### src/rtl/wb_lsu_pkg.sv
// Shared types and lane helpers for the Wishbone load/store initiator.
// Size, error and state encodings plus byte-select and alignment rules.
package wb_lsu_pkg;

    typedef enum logic [1:0] {
        SZ_BYTE = 2'b00,
        SZ_HALF = 2'b01,
        SZ_WORD = 2'b10
    } size_e;

    typedef enum logic [1:0] {
        ERR_OK      = 2'b00,
        ERR_BUS     = 2'b01,
        ERR_ALIGN   = 2'b10,
        ERR_TIMEOUT = 2'b11
    } err_e;

    typedef enum logic [1:0] {
        ST_IDLE,
        ST_REQ,
        ST_WAIT,
        ST_RESP
    } state_e;

    function automatic logic [3:0] lsu_sel(input logic [1:0] size, input logic [1:0] a);
        case (size)
            SZ_BYTE: return 4'b0001 << a;
            SZ_HALF: return 4'b0011 << a;
            SZ_WORD: return 4'b1111;
            default: return 4'b0000;
        endcase
    endfunction

    // Size 2'b11 has no legal encoding, so it is reported as misaligned.
    function automatic logic lsu_misaligned(input logic [1:0] size, input logic [1:0] a);
        case (size)
            SZ_BYTE: return 1'b0;
            SZ_HALF: return a[0];
            SZ_WORD: return |a;
            default: return 1'b1;
        endcase
    endfunction

endpackage

### src/rtl/wb_lsu_lane.sv
// Byte-lane steering: write replication, lane selects, load shift and extension.
// Purely combinational (zero latency); no flow control.
module wb_lsu_lane
    import wb_lsu_pkg::*;
(
    input  logic [1:0]  size,
    input  logic [1:0]  a,
    input  logic        uns,
    input  logic [31:0] wdata,
    input  logic [31:0] dat,
    output logic [31:0] wdat,
    output logic [3:0]  sel,
    output logic [31:0] rdata
);

    logic [31:0] shifted;

    assign shifted = dat >> {a, 3'b000};
    assign sel     = lsu_sel(size, a);

    always_comb begin
        wdat  = wdata;
        rdata = shifted;
        case (size)
            SZ_BYTE: begin
                wdat  = {4{wdata[7:0]}};
                rdata = {{24{shifted[7] & ~uns}}, shifted[7:0]};
            end
            SZ_HALF: begin
                wdat  = {2{wdata[15:0]}};
                rdata = {{16{shifted[15] & ~uns}}, shifted[15:0]};
            end
            SZ_WORD: ;
            default: rdata = '0;
        endcase
    end

endmodule

### src/rtl/wb_lsu_master.sv
// Wishbone pipelined initiator: one core load/store becomes one bus transfer.
// Latency 3 cycles accept->rsp with a zero-wait responder; single transfer in flight, ready only in IDLE.
module wb_lsu_master
    import wb_lsu_pkg::*;
#(
    parameter int TIMEOUT_CYCLES = 255
) (
    input  logic        wb_clk_i,
    input  logic        wb_rst_n_i,
    input  logic        req_valid_i,
    output logic        req_ready_o,
    input  logic        req_we_i,
    input  logic [31:0] req_addr_i,
    input  logic [31:0] req_wdata_i,
    input  logic [1:0]  req_size_i,
    input  logic        req_unsigned_i,
    output logic        rsp_valid_o,
    input  logic        rsp_ready_i,
    output logic [31:0] rsp_rdata_o,
    output logic [1:0]  rsp_err_o,
    output logic        wb_cyc_o,
    output logic        wb_stb_o,
    output logic        wb_we_o,
    output logic [31:0] wb_adr_o,
    output logic [31:0] wb_dat_o,
    output logic [3:0]  wb_sel_o,
    input  logic        wb_stall_i,
    input  logic        wb_ack_i,
    input  logic        wb_err_i,
    input  logic [31:0] wb_dat_i
);

    localparam logic [15:0] TO_LAST = 16'(TIMEOUT_CYCLES - 1);

    state_e      state;
    logic        ready;
    logic        cyc;
    logic        stb;
    logic        rsp_vld;
    logic [31:0] rsp_dat;
    err_e        rsp_err;
    logic        lat_we;
    logic [31:0] lat_addr;
    logic [31:0] lat_wdata;
    logic [1:0]  lat_size;
    logic        lat_uns;
    logic [15:0] cnt;

    logic [31:0] lane_wdat;
    logic [3:0]  lane_sel;
    logic [31:0] lane_rdata;
    logic        in_bus;
    logic        bus_done;
    logic        timed_out;

    wb_lsu_lane u_lane (
        .size  (lat_size),
        .a     (lat_addr[1:0]),
        .uns   (lat_uns),
        .wdata (lat_wdata),
        .dat   (wb_dat_i),
        .wdat  (lane_wdat),
        .sel   (lane_sel),
        .rdata (lane_rdata)
    );

    // A response in REQ only counts in the cycle the strobe is actually taken.
    assign in_bus    = (state == ST_REQ) || (state == ST_WAIT);
    assign bus_done  = ((state == ST_WAIT) || (state == ST_REQ && !wb_stall_i)) &&
                       (wb_ack_i || wb_err_i);
    assign timed_out = in_bus && (cnt == TO_LAST);

    always_ff @(posedge wb_clk_i or negedge wb_rst_n_i) begin
        if (!wb_rst_n_i) begin
            state     <= ST_IDLE;
            ready     <= 1'b1;
            cyc       <= 1'b0;
            stb       <= 1'b0;
            rsp_vld   <= 1'b0;
            rsp_dat   <= '0;
            rsp_err   <= ERR_OK;
            lat_we    <= 1'b0;
            lat_addr  <= '0;
            lat_wdata <= '0;
            lat_size  <= 2'b00;
            lat_uns   <= 1'b0;
            cnt       <= '0;
        end else begin
            case (state)
                ST_IDLE: begin
                    if (req_valid_i) begin
                        lat_we    <= req_we_i;
                        lat_addr  <= req_addr_i;
                        lat_wdata <= req_wdata_i;
                        lat_size  <= req_size_i;
                        lat_uns   <= req_unsigned_i;
                        ready     <= 1'b0;
                        if (lsu_misaligned(req_size_i, req_addr_i[1:0])) begin
                            state   <= ST_RESP;
                            rsp_vld <= 1'b1;
                            rsp_err <= ERR_ALIGN;
                            rsp_dat <= '0;
                        end else begin
                            state <= ST_REQ;
                            cyc   <= 1'b1;
                            stb   <= 1'b1;
                            cnt   <= '0;
                        end
                    end
                end
                ST_REQ, ST_WAIT: begin
                    cnt <= cnt + 16'd1;
                    if (bus_done) begin
                        state   <= ST_RESP;
                        cyc     <= 1'b0;
                        stb     <= 1'b0;
                        rsp_vld <= 1'b1;
                        rsp_err <= wb_err_i ? ERR_BUS : ERR_OK;
                        rsp_dat <= (wb_err_i || lat_we) ? 32'd0 : lane_rdata;
                    end else if (timed_out) begin
                        state   <= ST_RESP;
                        cyc     <= 1'b0;
                        stb     <= 1'b0;
                        rsp_vld <= 1'b1;
                        rsp_err <= ERR_TIMEOUT;
                        rsp_dat <= '0;
                    end else if (state == ST_REQ && !wb_stall_i) begin
                        state <= ST_WAIT;
                        stb   <= 1'b0;
                    end
                end
                ST_RESP: begin
                    if (rsp_ready_i) begin
                        state   <= ST_IDLE;
                        ready   <= 1'b1;
                        rsp_vld <= 1'b0;
                        rsp_dat <= '0;
                        rsp_err <= ERR_OK;
                    end
                end
                default: state <= ST_IDLE;
            endcase
        end
    end

    assign req_ready_o = ready;
    assign rsp_valid_o = rsp_vld;
    assign rsp_rdata_o = rsp_dat;
    assign rsp_err_o   = rsp_err;
    assign wb_cyc_o    = cyc;
    assign wb_stb_o    = stb;
    // Bus payload is forced to zero outside a cycle so idle outputs read as 0.
    assign wb_we_o     = cyc & lat_we;
    assign wb_adr_o    = cyc ? {lat_addr[31:2], 2'b00} : 32'd0;
    assign wb_dat_o    = cyc ? lane_wdat : 32'd0;
    assign wb_sel_o    = cyc ? lane_sel : 4'd0;

endmodule
### config.mk
export PLATFORM = ihp-sg13g2
export DESIGN_NAME = wb_lsu_master
export DESIGN_NICKNAME = d
export VERILOG_FILES = /design/src/rtl/wb_lsu_pkg.sv /design/src/rtl/wb_lsu_lane.sv /design/src/rtl/wb_lsu_master.sv
export SDC_FILE = /design/constraint.sdc
export NUM_CORES = 1
export LEC_CHECK = 0
export BUFFER_PORTS_ARGS = -buffer_cell sg13g2_buf_2
export CORE_AREA = 20 20 202 205
export CTS_CLUSTER_DIAMETER = 150
export DETAILED_ROUTE_END_ITERATION = 8
export DIE_AREA = 0 0 222 225
export MAX_ROUTING_LAYER = Metal4
export PLACE_DENSITY_LB_ADDON = 0.08
export SLEW_MARGIN = 20
export SYNTH_ARGS = -nofsm -noshare
export SYNTH_HDL_FRONTEND = slang
export SYNTH_SLANG_ARGS = --single-unit
### constraint.sdc
create_clock -name wb_clk_i -period 1.3 [get_ports wb_clk_i]
set_clock_uncertainty 0.2 [all_clocks]
set_input_delay 0.13 -clock wb_clk_i [delete_from_list [all_inputs] [get_ports wb_clk_i]]
set_output_delay 0.13 -clock wb_clk_i [all_outputs]
set_load 0.05 [all_outputs]
### ihp-sg13g2_excerpts/config.mk
# Some lines of ihp-sg13g2/config.mk
# The design's config.mk overrides what is set with ?=.
export DONT_USE_CELLS += \
sg13g2_lgcp_1 \
sg13g2_sighold \
sg13g2_slgcp_1 \
sg13g2_dfrbp_2
export CORE_MARGIN ?= 17.5
export PLACE_DENSITY ?= 0.65
export MIN_ROUTING_LAYER    ?= Metal2
export MAX_ROUTING_LAYER    ?= Metal5
### ihp-sg13g2_excerpts/tech.lef
# Some lines of ihp-sg13g2/lef/sg13g2_tech.lef
LAYER Metal2
  TYPE ROUTING ;
  DIRECTION VERTICAL ;
  PITCH 0.48 ;
  WIDTH 0.20 ;
END Metal2
LAYER Metal3
  TYPE ROUTING ;
  DIRECTION HORIZONTAL ;
  PITCH 0.42 ;
  WIDTH 0.20 ;
END Metal3
LAYER Metal4
  TYPE ROUTING ;
  DIRECTION VERTICAL ;
  PITCH 0.48 ;
  WIDTH 0.20 ;
END Metal4
LAYER Metal5
  TYPE ROUTING ;
  DIRECTION HORIZONTAL ;
  PITCH 0.42 ;
  WIDTH 0.20 ;
END Metal5
# Some lines of ihp-sg13g2/lef/sg13g2_stdcell.lef
SITE CoreSite
  CLASS CORE ;
  SIZE 0.48 BY 3.78 ;
END CoreSite
### ihp-sg13g2_excerpts/setRC.tcl
# Some lines of ihp-sg13g2/setRC.tcl
# Resistance in kohm and capacitance in pF, per um of wire. Final timing uses extracted values instead.
set_layer_rc -layer Metal2 -resistance 2.53519E-03 -capacitance 1.69121E-04
set_layer_rc -layer Metal3 -resistance 1.54329E-03 -capacitance 1.82832E-04
set_layer_rc -layer Metal4 -resistance 6.31424E-04 -capacitance 1.66454E-04
set_layer_rc -layer Metal5 -resistance 6.84051E-04 -capacitance 8.57431E-05
set_wire_rc -signal -resistance 2.07259E-03 -capacitance 1.73072E-04
set_wire_rc -clock -resistance 2.48603E-03 -capacitance 1.44812E-04
### ihp-sg13g2_excerpts/cells.lib
/* Excerpt of the cell library that the flow read, with its values unchanged. It holds, for a
   selection of cell families, the type with the most total area after synthesis of run 1. Some
   cells of the worst setup path after layout of run 1 are included. Some of that path's arcs have
   their delay table, in full. Further tables are examples, with their first few index points only.
   Other cells, attributes and tables are omitted. */
/* ihp-sg13g2/lib/sg13g2_stdcell_typ_1p20V_25C.lib */
library (sg13g2_stdcell_typ_1p20V_25C) {
  delay_model : table_lookup;
  capacitive_load_unit (1,pf);
  leakage_power_unit : "1pW";
  time_unit : "1ns";
  voltage_unit : "1V";
  nom_temperature : 25;
  nom_voltage : 1.2;
  operating_conditions (sg13g2_stdcell_typ_1p20V_25C) {
    process : 1;
    temperature : 25;
    voltage : 1.2;
  }
  lu_table_template (TIMING_DELAY_7x7ds1) {
    variable_1 : input_net_transition;
    variable_2 : total_output_net_capacitance;
  }
  power_lut_template (passive_POWER_7x1ds1) {
    variable_1 : input_transition_time;
  }
  cell (sg13g2_a21oi_1) {
    area : 9.072;
    cell_leakage_power : 114.477;
    pin (Y) {
      direction : "output";
      function : "!((A1*A2)+B1)";
    }
    pin (A1) {
      direction : "input";
      capacitance : 0.00301392;
    }
    pin (A2) {
      direction : "input";
      capacitance : 0.00304949;
    }
    pin (B1) {
      direction : "input";
      capacitance : 0.00287829;
    }
  }
  cell (sg13g2_a21oi_2) {
    area : 14.5152;
    pin (Y) {
      direction : "output";
      function : "!((A1*A2)+B1)";
      timing () {
        related_pin : "A2";
        timing_sense : negative_unate;
        timing_type : combinational;
        cell_fall (TIMING_DELAY_7x7ds1) {
          index_1 ("0.0186, 0.0966, 0.174, 0.3294, 0.6408, 1.263, 2.5074");
          index_2 ("0.001, 0.0468, 0.078, 0.1296, 0.216, 0.36, 0.6");
          values ( \
            "0.0407251, 0.137925, 0.202065, 0.307787, 0.48467, 0.778815, 1.269", \
            "0.0687005, 0.175312, 0.239961, 0.345859, 0.522582, 0.817359, 1.30722", \
            "0.0866366, 0.20758, 0.274904, 0.381935, 0.558917, 0.853367, 1.34405", \
            "0.11129, 0.26087, 0.336004, 0.449969, 0.630277, 0.925324, 1.41572", \
            "0.144108, 0.344108, 0.436008, 0.566609, 0.763178, 1.06845, 1.56157", \
            "0.187736, 0.467709, 0.587161, 0.751876, 0.984449, 1.32542, 1.84446", \
            "0.247789, 0.635837, 0.80511, 1.02643, 1.32488, 1.7403, 2.3329" \
          );
        }
      }
    }
    pin (A1) {
      direction : "input";
      capacitance : 0.00581304;
    }
    pin (A2) {
      direction : "input";
      capacitance : 0.00608028;
    }
    pin (B1) {
      direction : "input";
      capacitance : 0.00564011;
    }
  }
  cell (sg13g2_buf_16) {
    area : 45.36;
    pin (X) {
      direction : "output";
      function : "A";
      timing () {
        related_pin : "A";
        timing_sense : positive_unate;
        timing_type : combinational;
        cell_fall (TIMING_DELAY_7x7ds1) {
          index_1 ("0.0186, 0.0966, 0.174, 0.3294, 0.6408, 1.263, 2.5074");
          index_2 ("0.001, 0.3744, 0.624, 1.0368, 1.728, 2.88, 4.8");
          values ( \
            "0.0631229, 0.12956, 0.165312, 0.223308, 0.320019, 0.480939, 0.749005", \
            "0.100157, 0.167888, 0.203552, 0.261638, 0.358405, 0.519348, 0.78702", \
            "0.124746, 0.194519, 0.230303, 0.288416, 0.385101, 0.546034, 0.813954", \
            "0.160312, 0.234926, 0.270804, 0.328902, 0.425571, 0.586231, 0.854067", \
            "0.208986, 0.292811, 0.329244, 0.386726, 0.482565, 0.643289, 0.910704", \
            "0.26891, 0.367907, 0.406347, 0.464199, 0.560185, 0.719694, 0.985989", \
            "0.346639, 0.465055, 0.50836, 0.569306, 0.66554, 0.826143, 1.0922" \
          );
        }
      }
    }
    pin (A) {
      direction : "input";
      capacitance : 0.0170499;
    }
  }
  cell (sg13g2_dfrbpq_1) {
    area : 48.9888;
    cell_leakage_power : 510.516;
    pin (Q) {
      direction : "output";
      function : "IQ";
    }
    pin (CLK) {
      direction : "input";
      capacitance : 0.00276968;
      internal_power () {
        rise_power (passive_POWER_7x1ds1) {
          index_1 ("0.0186, 0.0966");
          values ( \
            "0.0110468, 0.0106605" \
          );
        }
      }
    }
    pin (D) {
      direction : "input";
      capacitance : 0.00141962;
    }
    pin (RESET_B) {
      direction : "input";
      capacitance : 0.00508666;
    }
    ff (IQ,IQN) {
      clear : "RESET_B'";
      clocked_on : "CLK";
      next_state : "D";
    }
  }
  cell (sg13g2_dfrbpq_2) {
    area : 50.8032;
    pin (Q) {
      direction : "output";
      function : "IQ";
      timing () {
        related_pin : "CLK";
        timing_sense : non_unate;
        timing_type : rising_edge;
        cell_fall (TIMING_DELAY_7x7ds1) {
          index_1 ("0.0186, 0.0966, 0.174, 0.3294, 0.6408, 1.263, 2.5074");
          index_2 ("0.001, 0.0468, 0.078, 0.1296, 0.216, 0.36, 0.6");
          values ( \
            "0.166796, 0.229169, 0.264228, 0.321604, 0.417295, 0.576601, 0.841756", \
            "0.204373, 0.266674, 0.301771, 0.359087, 0.454836, 0.614001, 0.879566", \
            "0.229688, 0.291984, 0.327085, 0.384473, 0.480137, 0.639458, 0.904642", \
            "0.266348, 0.328652, 0.363775, 0.42114, 0.516847, 0.676008, 0.941281", \
            "0.317347, 0.379652, 0.414753, 0.472102, 0.567793, 0.727, 0.992259", \
            "0.386113, 0.448498, 0.483598, 0.540978, 0.636648, 0.795895, 1.06114", \
            "0.47277, 0.535037, 0.570129, 0.627507, 0.723248, 0.882508, 1.14765" \
          );
        }
      }
    }
    pin (CLK) {
      direction : "input";
      capacitance : 0.00277906;
    }
    pin (D) {
      direction : "input";
      capacitance : 0.00142328;
    }
    pin (RESET_B) {
      direction : "input";
      capacitance : 0.00513072;
    }
    ff (IQ,IQN) {
      clear : "RESET_B'";
      clocked_on : "CLK";
      next_state : "D";
    }
  }
  cell (sg13g2_mux2_1) {
    area : 18.144;
    cell_leakage_power : 246.339;
    pin (X) {
      direction : "output";
      function : "(!S*A0)+(S*A1)";
    }
    pin (A0) {
      direction : "input";
      capacitance : 0.00278055;
    }
    pin (A1) {
      direction : "input";
      capacitance : 0.00288461;
    }
    pin (S) {
      direction : "input";
      capacitance : 0.00505031;
    }
  }
  cell (sg13g2_nand2_1) {
    area : 7.2576;
    cell_leakage_power : 81.2456;
    pin (Y) {
      direction : "output";
      function : "!(A*B)";
    }
    pin (A) {
      direction : "input";
      capacitance : 0.00288593;
    }
    pin (B) {
      direction : "input";
      capacitance : 0.00297812;
    }
  }
  cell (sg13g2_o21ai_1) {
    area : 9.072;
    cell_leakage_power : 126.64;
    pin (Y) {
      direction : "output";
      function : "!((A1+A2)*B1)";
    }
    pin (A1) {
      direction : "input";
      capacitance : 0.00337155;
    }
    pin (A2) {
      direction : "input";
      capacitance : 0.0033406;
    }
    pin (B1) {
      direction : "input";
      capacitance : 0.00320963;
    }
  }
}
* Cells and area after synthesis of run 1, for the excerpt's cell types
** Instances and area
- dfrbpq_1 :: count 124, area 6074.6 um^2
- mux2_1 :: count 87, area 1578.5 um^2
- a21oi_1 :: count 66, area 598.8 um^2
- nand2_1 :: count 81, area 587.9 um^2
- o21ai_1 :: count 57, area 517.1 um^2
- buf_16 :: count 2, area 90.7 um^2
- types not in the excerpt (32) :: count 295, area 2915.3 um^2
- all cells :: count 712, area 12362.9 um^2

* Slew, load and delay along the final worst setup path of run 1
Loads are pin plus wire capacitance. Wire resistance can move a delay away from a plain table lookup.
** Start of the path
- Kind :: reg-to-output
- Launch clock arrival :: 0.3646 ns
** Arcs
- dfrbpq_2 :: arc CLK to Q, edge in and out rise to fall, input wire delay 0.0000 ns, slew at the input 0.0233 ns, fanout 3, output load 0.0187 pF, cell delay 0.1930 ns, output arrival 0.5576 ns
- buf_8 :: arc A to X, edge in and out fall to fall, input wire delay 0.0002 ns, slew at the input 0.0413 ns, fanout 6, output load 0.0528 pF, cell delay 0.0920 ns, output arrival 0.6498 ns
- buf_16 :: arc A to X, edge in and out fall to fall, input wire delay 0.0004 ns, slew at the input 0.0345 ns, fanout 5, output load 0.0564 pF, cell delay 0.0802 ns, output arrival 0.7304 ns
- buf_16 :: arc A to X, edge in and out fall to fall, input wire delay 0.0011 ns, slew at the input 0.0264 ns, fanout 8, output load 0.0509 pF, cell delay 0.0755 ns, output arrival 0.8071 ns
- o21ai_1 :: arc A1 to Y, edge in and out fall to rise, input wire delay 0.0008 ns, slew at the input 0.0252 ns, fanout 1, output load 0.0154 pF, cell delay 0.1698 ns, output arrival 0.9777 ns
- a21oi_2 :: arc A2 to Y, edge in and out rise to fall, input wire delay 0.0004 ns, slew at the input 0.1796 ns, fanout 1, output load 0.0115 pF, cell delay 0.1155 ns, output arrival 1.0935 ns
- buf_8 :: arc A to X, edge in and out fall to fall, input wire delay 0.0001 ns, slew at the input 0.0683 ns, fanout 1, output load 0.0541 pF, cell delay 0.1051 ns, output arrival 1.1988 ns
** At the end point
- Arrival time :: 1.1998 ns
- Required time :: 0.9700 ns
- Setup slack :: -0.2298 ns

==> results by group, run 1 <==
Worst setup path
  – Crit path required time: 0.97 ns
  – Startpoint type of the worst setup path: flip-flop
  – R2R cell count: 7
  – Crit path arrival time: 1.20 ns
  – Critical Path Fanout Max: 8
  – WS Path Type: reg -> out
  – Crit. End Element: primary output

Floorplan
  – Starting Density: 0.376
  – Die width: 222 um
  – Boundary Pins: 214
  – Row count: 48
  – Die Area: 50000 um^2
  – # Taps: 0
  – Die H: 225 um
  – Core area: 32900 um^2

Synthesis
  – Syn Inst Count: 712
  – Top area cells in the synthesized netlist: dfrbpq_1 49%, mux2_1 13%, a21oi_1 4.8%, nand2_1 4.8%, o21ai_1 4.2%
  – Cell variety after synth: 38
  – Synth area leader: dfrbpq_1
  – Synth cell count leaders: 124 x dfrbpq_1, 87 x mux2_1, 81 x nand2_1, 66 x a21oi_1, 57 x o21ai_1
  – Top-count cell post-synth: dfrbpq_1
  – Top FF cell, synth: dfrbpq_1
  – Synthesized area per cell: 17.4 um^2
  – Synth warn: 1
  – Sequential-to-total area share from yosys stat: 0.491
  – Synthesized area: 12400 um^2
  – Area share of the largest cell type after synthesis: 0.491
  – Seq cells post-synth: 124

Place
  – Place WS: -0.117 ns
  – RePlAce Congestion: 0.708
  – PortBufs: 211
  – Detailed Place HPWL: 27.0 mm

Drt
  – Iteration-0 DRC Markers: 330
  – Routed len/inst: 30.5 um
  – DRC Markers: 0
  – Post-DR vias/cell: 5.78
  – Routed WL: 37.4 mm
  – ANT nets after route: 0
  – DR vias: 7099
  – Drt pass-1 iters: 5

Global routing
  – Vias in the first global route: 7562
  – First-pass GRT wire length: 55.6 mm
  – Pin count of the biggest net entering global routing: 17
  – Initial antenna violation count: 0
  – Global Route Usage Sum: 0.134
  – Total congestion overflow: 0

Timing
  – Worst slew pin tran: 0.387 ns
  – Slew margin rel.: 0.846
  – Crit path time final: 1.53 ns
  – Max Slew Vio Count: 0
  – Setup TNS Final: -8.39 ns
  – Setup slack after layout: -0.230 ns
  – Fin. Hold Viols: 0
  – Tcrit/Tclk final: 1.18
  – Max Fclk: 654 MHz
  – RSZ-0062 raised after global routing: yes
  – Final setup vio count: 113
  – Max-fanout violation count: 1

CTS
  – Num CTS Buffers: 49
  – CTS sink cnt: 124
  – CTS tree: done
  – Worst-case clock buffer depth: 3
  – CTS root buf: buf_8
  – Skew-Pair Late Insertion Delay: 0.37 ns
  – Clock-pin slew on the worst setup and hold paths: 0.02 ns
  – Htree depth: 5

Final layout
  – Layout cell share with drive strength beyond 1: 0.421
  – Layout Nets: 1333
  – Synth-to-Final Area Change: 75.8%
  – ANT cells: 0
  – Fill count: 1477
  – Util after Layout: 0.660

Job
  – Max Cap Viol: 0

Pwr
  – Leak pwr: 0.980 uW
  – Worst VDD drop: 15500 uV
  – Power per cell area: 1110 nW/um^2

Hold path
  – Type of the most critical hold path: in -> reg
  – Min-Delay Path Depth: 5

Run status
  – Failing checks: fanout limit, setup timing
  – Status: complete, but fails checks
-- metal layers --
metal | routed length (um) | GRT usage | vias to the layer above
Metal1 | - | - | 3587
Metal2 | 21000 | 0.255 | 3327
Metal3 | 15300 | 0.144 | 185
Metal4 | 1120 | 0.00165 | 0
Metal5 | 0 | - | -
-- metrics by stage --
stage | area (um^2) | power [uW] | cells | hold WS, ns
after CTS | 21000 | 23300 | 1210 | 0.00248
after floorplan | 12400 | 13000 | 713 | 0.0163
after global routing | 21700 | 25200 | 1228 | 0.0156
after detailed placement | 15500 | 15500 | 1028 | 0.0944
after global placement | 15500 | 15400 | 1027 | 0.0902
final | 21700 | 24200 | 1228 | 0.00704
-- cells in the final DEF (no fill, tap or decap), types with 16 or more instances in the layout --
cell type / Yosys / layout
dfrbpq_1: 124 / 113
buf_2: 19 / 170
a21oi_2: 0 / 42
nand2_2: 0 / 45
nand2_1: 81 / 36
mux2_1: 87 / 87
buf_8: 4 / 142
a21oi_1: 66 / 24
and2_1: 44 / 23
dlygate4sd3_1: 0 / 104
and2_2: 1 / 22
nor2_2: 3 / 16
buf_16: 2 / 43
a21o_1: 31 / 31
inv_1: 23 / 24
nand3_1: 17 / 17
buf_1: 33 / 104
o21ai_1: 57 / 57
-- path summary, 6_finish.rpt --
| kind | from | endpoint | slack, ns |
|---|---|---|---|
| setup / recovery | lat_size[1] | wb_dat_o[9] | -0.23 |
| hold / removal | wb_dat_i[14] | rsp_rdata_o[6] | 0.007 |
| setup reg to reg | cnt[8] | rsp_rdata_o[28] | -0.11 |
| hold reg to reg | rsp_rdata_o[0] | rsp_rdata_o[0] | 0.10 |
| max in group asynchronous | wb_rst_n_i | lat_wdata[28] | 0.22 |
| min in group asynchronous | wb_rst_n_i | lat_addr[27] | 0.33 |
-- sequential cells by signal, indices dropped and copies added, names as in the netlist, 2 cells and up --
name and flops:
lat_addr 32, rsp_err_o 2, lat_size 2, cnt 16, lat_wdata 32, state 2, rsp_rdata_o 32
-- kinds of logic after synthesis --
family | count (synthesis) | synth area share
buf+inv | 86 | 0.0637
mux | 88 | 0.131
other cells | 1 | 0.000587
xor+xnor | 4 | 0.00470
simple gates | 237 | 0.169
compound gates | 172 | 0.140
flops | 124 | 0.491
-- where the power goes --
group / total (uW) / internal, uW / switching (uW)
registers: 8090 / 7290 / 808
logic: 10900 / 5910 / 5040
clock network: 5120 / 3650 / 1460
-- critical path: stages (launching register included) --
cell and delay, ns:
dfrbpq_2 0.19, buf_8 0.09, buf_16 0.08, buf_16 0.08, o21ai_1 0.17, a21oi_2 0.12
buf_8 0.11
-- layout make-up --
type / count / area [um^2] / share of cell area
clock buffers: 49 / 1500 / 0.0692
multi-input cells: 501 / 6010 / 0.277
tie cells: 2 / 14.5 / 0.000668
flip-flops and latches: 124 / 6090 / 0.280
clock inverters: 4 / 21.8 / 0.00100
repair buffers: 524 / 7940 / 0.365
inverters: 24 / 152 / 0.00701
-- repair_timing --
item	CTS	global route
setup buffers	31	22
hold endpoints to repair	117	3
setup endpoints to repair	173	184
hold buffers	103	2
pin swaps	71	59
resized for setup	313	84
No activity file was read; power rests on OpenSTA's default activity.
==> inputs of run 2 (changes only) <==
Settings changed: ABC_AREA set to 1, CORE_AREA 20 20 202 205 to 20 20 201 204, DIE_AREA 0 0 222 225 to 0 0 221 224.
==> results by group, run 2 <==
Run status
  – Status: complete, but fails checks (unchanged)
  – Failing checks: fanout limit, setup timing (unchanged)

Timing
  – Tcrit/Tclk final: 1.17 (was 1.18)
  – Minimum hold slack: 0.00979 ns (was 0.00704 ns)
  – Max Slew Vio Count: 0 (unchanged)
  – RSZ-0062 raised after global routing: yes (unchanged)
  – Slew margin rel.: 0.898 (was 0.846)
  – Fin. Hold Viols: 0 (unchanged)
  – Max-fanout violation count: 1 (unchanged)
  – Crit path time final: 1.53 ns (about the same)
  – Setup slack after layout: -0.226 ns (was -0.230 ns)
  – Final setup vio count: 109 (was 113)
  – Worst slew pin tran: 0.256 ns (was 0.387 ns)
  – Max Fclk: 655 MHz (was 654 MHz)

Synthesis
  – Synth area leader: dfrbpq_1 (unchanged)
  – Top area cells in the synthesized netlist: dfrbpq_1 50%, nand2_1 9.3%, mux2_1 9.1%, nand2_2 3.9%, inv_1 3.9% (was dfrbpq_1 49%, mux2_1 13%, a21oi_1 4.8%, nand2_1 4.8%, o21ai_1 4.2%)
  – Mux cell area share after synthesis: 0.0905 (was 0.131)
  – Top FF cell, synth: dfrbpq_1 (unchanged)
  – Synth warn: 1 (unchanged)
  – Cell variety after synth: 34 (was 38)
  – Main combinational cell family by area after synthesis: simple AND/OR/NAND/NOR gates (unchanged)
  – Syn Inst Count: 783 (was 712)
  – Top-count cell post-synth: nand2_1 (was dfrbpq_1)
  – Complex-gate fraction of the synthesized area: 0.0917 (was 0.140)
  – Synth cell count leaders: 156 x nand2_1, 124 x dfrbpq_1, 87 x inv_1, 61 x mux2_1, 52 x a21oi_1 (was 124 x dfrbpq_1, 87 x mux2_1, 81 x nand2_1, 66 x a21oi_1, 57 x o21ai_1)
  – Simple-gate portion of the synthesized area: 0.235 (was 0.169)
  – Sequential-to-total area share from yosys stat: 0.497 (was 0.491)
  – Area share of the largest cell type after synthesis: 0.497 (was 0.491)
  – Synthesized area per cell: 15.6 um^2 (was 17.4 um^2)
  – Synthesized area: 12200 um^2 (was 12400 um^2)
  – XOR/XNOR Fraction of Synth Area: 0.00119 (was 0.00470)
  – Seq cells post-synth: 124 (unchanged)

Worst setup path
  – WS Path Type: reg -> reg (was reg -> out)
  – Worst path cell trace: inv_4 > buf_2 > o21ai_1 > o21ai_1 > buf_1 > buf_1 > buf_2 > buf_1 > nand4_1 > buf_4 > nand2_2 > nand2_1 > nand2_1 (was buf_8 > buf_16 > buf_16 > o21ai_1 > a21oi_2 > buf_8)
  – Crit. End Element: flip-flop (was primary output)
  – Crit path arrival time: 1.57 ns (was 1.20 ns)
  – Slowest stage delay, CP: 0.20 ns (was 0.19 ns)
  – Critical Path Fanout Max: 4 (was 8)
  – Worst path slowest cell: dfrbpq_2 (unchanged)
  – Cell mode on critical path: buf_1
  – Crit path required time: 1.34 ns (was 0.97 ns)
  – Startpoint type of the worst setup path: flip-flop (unchanged)

Floorplan
  – Row count: 47 (was 48)
  – Die width: 221 um (was 222 um)
  – Core area: 32100 um^2 (was 32900 um^2)
  – Die H: 224 um (was 225 um)
  – # Taps: 0 (unchanged)
  – Boundary Pins: 214 (unchanged)
  – Starting Density: 0.381 (was 0.376)
  – Die Area: 49500 um^2 (was 50000 um^2)

Drt
  – Drt pass-1 iters: 4 (was 5)
  – Routed WL: 36.7 mm (was 37.4 mm)
  – Routed len/inst: 27.0 um (was 30.5 um)
  – Post-DR vias/cell: 5.47 (was 5.78)
  – Iteration-0 DRC Markers: 326 (was 330)
  – ANT nets after route: 0 (unchanged)
  – DR vias: 7445 (was 7099)
  – DRC Markers: 0 (unchanged)

Global routing
  – Global Route Usage Sum: 0.134 (about the same)
  – Total congestion overflow: 0 (unchanged)
  – First-pass GRT wire length: 54.7 mm (was 55.6 mm)
  – Metal4 Usage GRT: 0.00324 (was 0.00165)
  – Most crowded layer after global routing: Metal2 (unchanged)
  – Vias in the first global route: 7778 (was 7562)
  – Initial antenna violation count: 0 (unchanged)
  – Metal2 usage in global routing: 0.255 (about the same)
  – Pin count of the biggest net entering global routing: 17 (unchanged)
  – GR Layer Usage Metal3: 0.142 (was 0.144)

Place
  – RePlAce Congestion: 0.690 (was 0.708)
  – Place WS: -0.183 ns (was -0.117 ns)
  – Placed cell count: 1136 (was 1028)
  – PortBufs: 211 (unchanged)
  – Detailed Place HPWL: 25.6 mm (was 27.0 mm)
  – Dpl cell area: 15500 um^2 (about the same)

Final layout
  – Commonest non-fill, non-tap cell in the layout: buf_2 (unchanged)
  – Final Cell Area: 22000 um^2 (was 21700 um^2)
  – Synth-to-Final Area Change: 80.0% (was 75.8%)
  – Layout cell share with drive strength beyond 1: 0.473 (was 0.421)
  – Most frequent cells in the layout: 190 x buf_2, 149 x buf_8, 138 x buf_1, 131 x nand2_2, 115 x dfrbpq_1 (was 170 x buf_2, 142 x buf_8, 113 x dfrbpq_1, 104 x dlygate4sd3_1, 104 x buf_1)
  – Final Instance Count excl. Fillers: 1360 (was 1228)
  – Layout Nets: 1465 (was 1333)
  – ANT cells: 0 (unchanged)

Pwr
  – P_sw: 8540 uW (was 7310 uW)
  – Leak pwr: 0.897 uW (was 0.980 uW)
  – Total power draw: 26200 uW (was 24200 uW)
  – Power per cell area: 1190 nW/um^2 (was 1110 nW/um^2)
  – Pint: 17600 uW (was 16800 uW)
  – Worst VDD drop: 25400 uV (was 15500 uV)
  – Combinational fraction of design power: 0.481 (was 0.453)
  – Reg power frac: 0.323 (was 0.335)
  – Sw frac: 0.326 (was 0.303)
  – Clock share of power: 0.196 (was 0.212)

CTS
  – CTS sink cnt: 124 (unchanged)
  – CTS tree: done (unchanged)
  – Htree depth: 5 (unchanged)
  – CTS root buf: buf_8 (unchanged)
  – Skew-Pair Late Insertion Delay: 0.37 ns (about the same)
  – Clock-pin slew on the worst setup and hold paths: 0.03 ns (was 0.02 ns)
  – Num CTS Buffers: 49 (unchanged)
  – Worst-case clock buffer depth: 3 (unchanged)

Hold path
  – Type of the most critical hold path: in -> reg (unchanged)

Job
  – Max Cap Viol: 0 (unchanged)
[run 2: cell count changes in the layout (fill, tap and decap cells not counted), sizes merged, moves of 14 or more]
cell and delta:
nand3 +27, inv +66, and2 -44, mux2 -26
nor2 +27, a21o -31, o21ai -14, nand2 +119
nand2b +15, buf +50
[run 2: cell type report]
type	instances	area, um^2
Sequential cell	124	6090
Tie cell	2	14.5
Clock inverter	4	21.8
Timing Repair Buffer	570	8060
Fill cell	1473	10100
Clock buffer	49	1500
Inverter	90	601
Multi-Input combinational cell	521	5720
[run 2: final timing paths]
kind	depth (start not counted)	endpoint	slack, ns	startpoint
max	13	state[0]	-0.23	state[1]
min	6	rsp_rdata_o[7]	0.01	wb_dat_i[15]
max reg2reg	13	state[0]	-0.23	state[1]
min reg2reg	2	rsp_err_o[1]	0.08	rsp_err_o[1]
max in group asynchronous	4	rsp_rdata_o[16]	0.27	wb_rst_n_i
min in group asynchronous	3	lat_addr[10]	0.28	wb_rst_n_i
[run 2: worst max-delay path, delay by kind of cell (launching register included)]
kind	cells	cell delay, ns
flip-flops	1	0.20
buffers and inverters	7	0.55
AND/OR/NAND/NOR	4	0.28
AO/OA/AOI/OAI	2	0.17
[run 2: repair_timing]
action | in CTS | in global routing
pin swaps | 53 | 53
setup buffers | 84 | 26
hold endpoints to repair | 118 | 0
endpoints found under the setup margin | 120 | 180
resized for setup | 387 | 103
hold buffers | 100 | 0
[run 2: metal layers]
metal | wire (um) | vias up
Metal1 | - | 3792
Metal2 | 20700 | 3480
Metal3 | 14800 | 173
Metal4 | 1230 | 0
Metal5 | 0 | -
[run 2: kinds of logic (layout without fill, tap and decap cells)]
kind of cell              count (synthesis)  in the layout
buffers and inverters                   137            713
xor gates and xnor gates                  1              1
DFF                                     124            124
AOI/OAI and AO/OA                       115            115
and+or+nand+nor                         344            344
other                                     1              2
muxes                                    61             61
[run 2: per-stage QoR]
stage,util,TNS [ns]
after global routing,0.686,-23.13
after detailed placement,0.484,-5.80
final,0.686,-12.06
after floorplan,-,-6.25
after global placement,0.484,-3.25
after CTS,0.671,-10.38
[run 2: power by group through the flow]
| stage | clock [uW] | sequential [uW] | combinational [uW] |
|---|---|---|---|
| final | 5130 | 8450 | 12600 |
| after global routing | 5390 | 8600 | 13400 |
| after CTS | 5190 | 8430 | 11700 |
| after detailed placement | 0 | 8320 | 8570 |
| after global placement | 0 | 8320 | 8530 |
| after floorplan | 0 | 8890 | 5160 |
==> inputs of run 3 (changes only) <==
Settings changed: CORE_AREA 20 20 201 204 to 20 20 181 184, DIE_AREA 0 0 221 224 to 0 0 201 204.
==> results by group, run 3 (same netlist as run 2, synthesis figures left out) <==
Worst setup path
  – Startpoint type of the worst setup path: flip-flop (unchanged)
  – Critical Path Fanout Max: 8 (was 4)
  – Crit path required time: 0.97 ns (was 1.34 ns)
  – R2R cell count: 12 (was 13)
  – R2r setup slk: -0.18 ns (was -0.23 ns)
  – Crit. End Element: primary output (was flip-flop)
  – Crit path arrival time: 1.26 ns (was 1.57 ns)
  – WS Path Type: reg -> out (was reg -> reg)

Place
  – Dpl cell area: 15300 um^2 (was 15500 um^2)
  – Detailed Place HPWL: 25.4 mm (was 25.6 mm)
  – RePlAce Congestion: 0.716 (was 0.690)
  – PortBufs: 211 (unchanged)

CTS
  – CTS sink cnt: 124 (unchanged)
  – CTS tree: done (unchanged)
  – Clock-pin slew on the worst setup and hold paths: 0.02 ns (was 0.03 ns)
  – Htree depth: 5 (unchanged)
  – Skew-Pair Late Insertion Delay: 0.37 ns (about the same)
  – Num CTS Buffers: 49 (unchanged)
  – Worst-case clock buffer depth: 3 (unchanged)
  – CTS root buf: buf_8 (unchanged)

Floorplan
  – Die Area: 41000 um^2 (was 49500 um^2)
  – Starting Density: 0.479 (was 0.381)
  – Row count: 42 (was 47)
  – Die width: 201 um (was 221 um)
  – Boundary Pins: 214 (unchanged)
  – Die H: 204 um (was 224 um)
  – # Taps: 0 (unchanged)
  – Core area: 25500 um^2 (was 32100 um^2)

Run status
  – Status: complete, but fails checks (unchanged)
  – Failing checks: fanout limit, setup timing (unchanged)

Global routing
  – Pin count of the biggest net entering global routing: 17 (unchanged)
  – Metal4 Usage GRT: 0.00691 (was 0.00324)
  – Metal2 usage in global routing: 0.339 (was 0.255)
  – GR Layer Usage Metal3: 0.166 (was 0.142)
  – Global Route Usage Sum: 0.170 (was 0.134)
  – First-pass GRT wire length: 57.3 mm (was 54.7 mm)
  – Vias in the first global route: 7851 (was 7778)
  – Total congestion overflow: 0 (unchanged)
  – Most crowded layer after global routing: Metal2 (unchanged)
  – Initial antenna violation count: 0 (unchanged)

Final layout
  – Synth-to-Final Area Change: 79.4% (was 80.0%)
  – Layout cell share with drive strength beyond 1: 0.460 (was 0.473)
  – Fill count: 797 (was 1473)
  – Util after Layout: 0.859 (was 0.686)
  – ANT cells: 0 (unchanged)
  – Commonest non-fill, non-tap cell in the layout: buf_2 (unchanged)
  – Layout Nets: 1457 (was 1465)
  – Final Cell Area: 21900 um^2 (was 22000 um^2)
  – Most frequent cells in the layout: 173 x buf_2, 144 x buf_8, 144 x buf_1, 131 x nand2_2, 112 x dfrbpq_1 (was 190 x buf_2, 149 x buf_8, 138 x buf_1, 131 x nand2_2, 115 x dfrbpq_1)

Pwr
  – Clock share of power: 0.197 (was 0.196)
  – Pint: 17400 uW (was 17600 uW)
  – Sw frac: 0.337 (was 0.326)
  – P_sw: 8890 uW (was 8540 uW)
  – Reg power frac: 0.325 (was 0.323)
  – Combinational fraction of design power: 0.478 (was 0.481)
  – Leak pwr: 0.523 uW (was 0.897 uW)
  – Power per cell area: 1200 nW/um^2 (was 1190 nW/um^2)
  – Worst VDD drop: 29600 uV (was 25400 uV)

Timing
  – Slew margin rel.: 0.870 (was 0.898)
  – Tcrit/Tclk final: 1.23 (was 1.17)
  – Crit path time final: 1.59 ns (was 1.53 ns)
  – Max-fanout violation count: 1 (unchanged)
  – Worst slew pin tran: 0.327 ns (was 0.256 ns)
  – Final setup vio count: 162 (was 109)
  – Max Fclk: 627 MHz (was 655 MHz)
  – Max Slew Vio Count: 0 (unchanged)
  – Fin. Hold Viols: 0 (unchanged)
  – Setup slack after layout: -0.295 ns (was -0.226 ns)
  – RSZ-0062 raised after global routing: yes (unchanged)

Drt
  – Post-DR vias/cell: 5.87 (was 5.47)
  – Iteration-0 DRC Markers: 519 (was 326)
  – ANT nets after route: 0 (unchanged)
  – Routed len/inst: 30.3 um (was 27.0 um)
  – DRC Markers: 0 (unchanged)
  – Routed WL: 41.0 mm (was 36.7 mm)
  – DR vias: 7932 (was 7445)
  – Drt pass-1 iters: 5 (was 4)

Job
  – Max Cap Viol: 0 (unchanged)

Hold path
  – Min-Delay Path Depth: 7 (was 6)
  – Type of the most critical hold path: in -> reg (unchanged)
-- run 3: layout make-up --
| class | instances | area [um^2] | share of cell area |
|---|---|---|---|
| clock buffers | 49 | 1500 | 0.0686 |
| clock inverters | 4 | 21.8 | 0.000993 |
| inverters | 90 | 601 | 0.0274 |
| multi-input cells | 521 | 5680 | 0.259 |
| flip-flops and latches | 124 | 6100 | 0.278 |
| tie cells | 2 | 14.5 | 0.000662 |
| repair buffers | 562 | 8010 | 0.365 |
-- run 3: repair_timing --
| item | CTS | global route |
|---|---|---|
| hold buffers | 103 | 0 |
| setup endpoints to repair | 179 | 152 |
| pin swaps | 36 | 40 |
| setup buffers | 50 | 39 |
| endpoints found under the hold margin | 110 | 0 |
| resized for setup | 374 | 95 |
-- run 3: through the flow --
step           hold WS (ns)  worst slack [ns]  total power [uW]  cells  setup TNS, ns
5_1_grt              0.0456            -0.356             27400   1352         -25.06
3_5_place_dp         0.0796            -0.154             16800   1120          -9.72
3_3_place_gp         0.0769           -0.0918             16600   1119          -5.21
2_1_floorplan        0.0270            -0.127             14000    784          -6.25
4_1_cts              0.0146            -0.196             24700   1321          -8.48
6_report             0.0319            -0.295             26300   1352         -13.73
-- run 3: power by group through the flow --
stage | combinational (uW) | clock, uW | sequential, uW
CTS | 11100 | 5150 | 8460
global route | 13300 | 5400 | 8680
global placement | 8240 | 0 | 8330
floorplan | 5160 | 0 | 8890
detailed placement | 8390 | 0 | 8370
finish | 12600 | 5190 | 8570
-- run 3: final timing paths --
check	to	from
max in group asynchronous	rsp_rdata_o[25]	wb_rst_n_i
min in group asynchronous	cnt[15]	wb_rst_n_i
min reg2reg	rsp_rdata_o[30]	rsp_rdata_o[30]
min	rsp_err_o[0]	wb_ack_i
max reg2reg	rsp_rdata_o[8]	state[0]
max	wb_dat_o[24]	lat_size[1]
-- run 3: critical path, cell delays in order, from the launching register on --
cell,delay (ns)
dfrbpq_2,0.23
inv_4,0.06
buf_16,0.09
nand2_2,0.05
nor2_2,0.06
a221oi_1,0.20
nor2_2,0.10
buf_8,0.11
-- run 3: per-layer routing --
metal / wire, um / part of all wire
Metal2: 22900 / 0.56
Metal3: 15000 / 0.37
Metal4: 3020 / 0.074
Metal5: 0 / 0
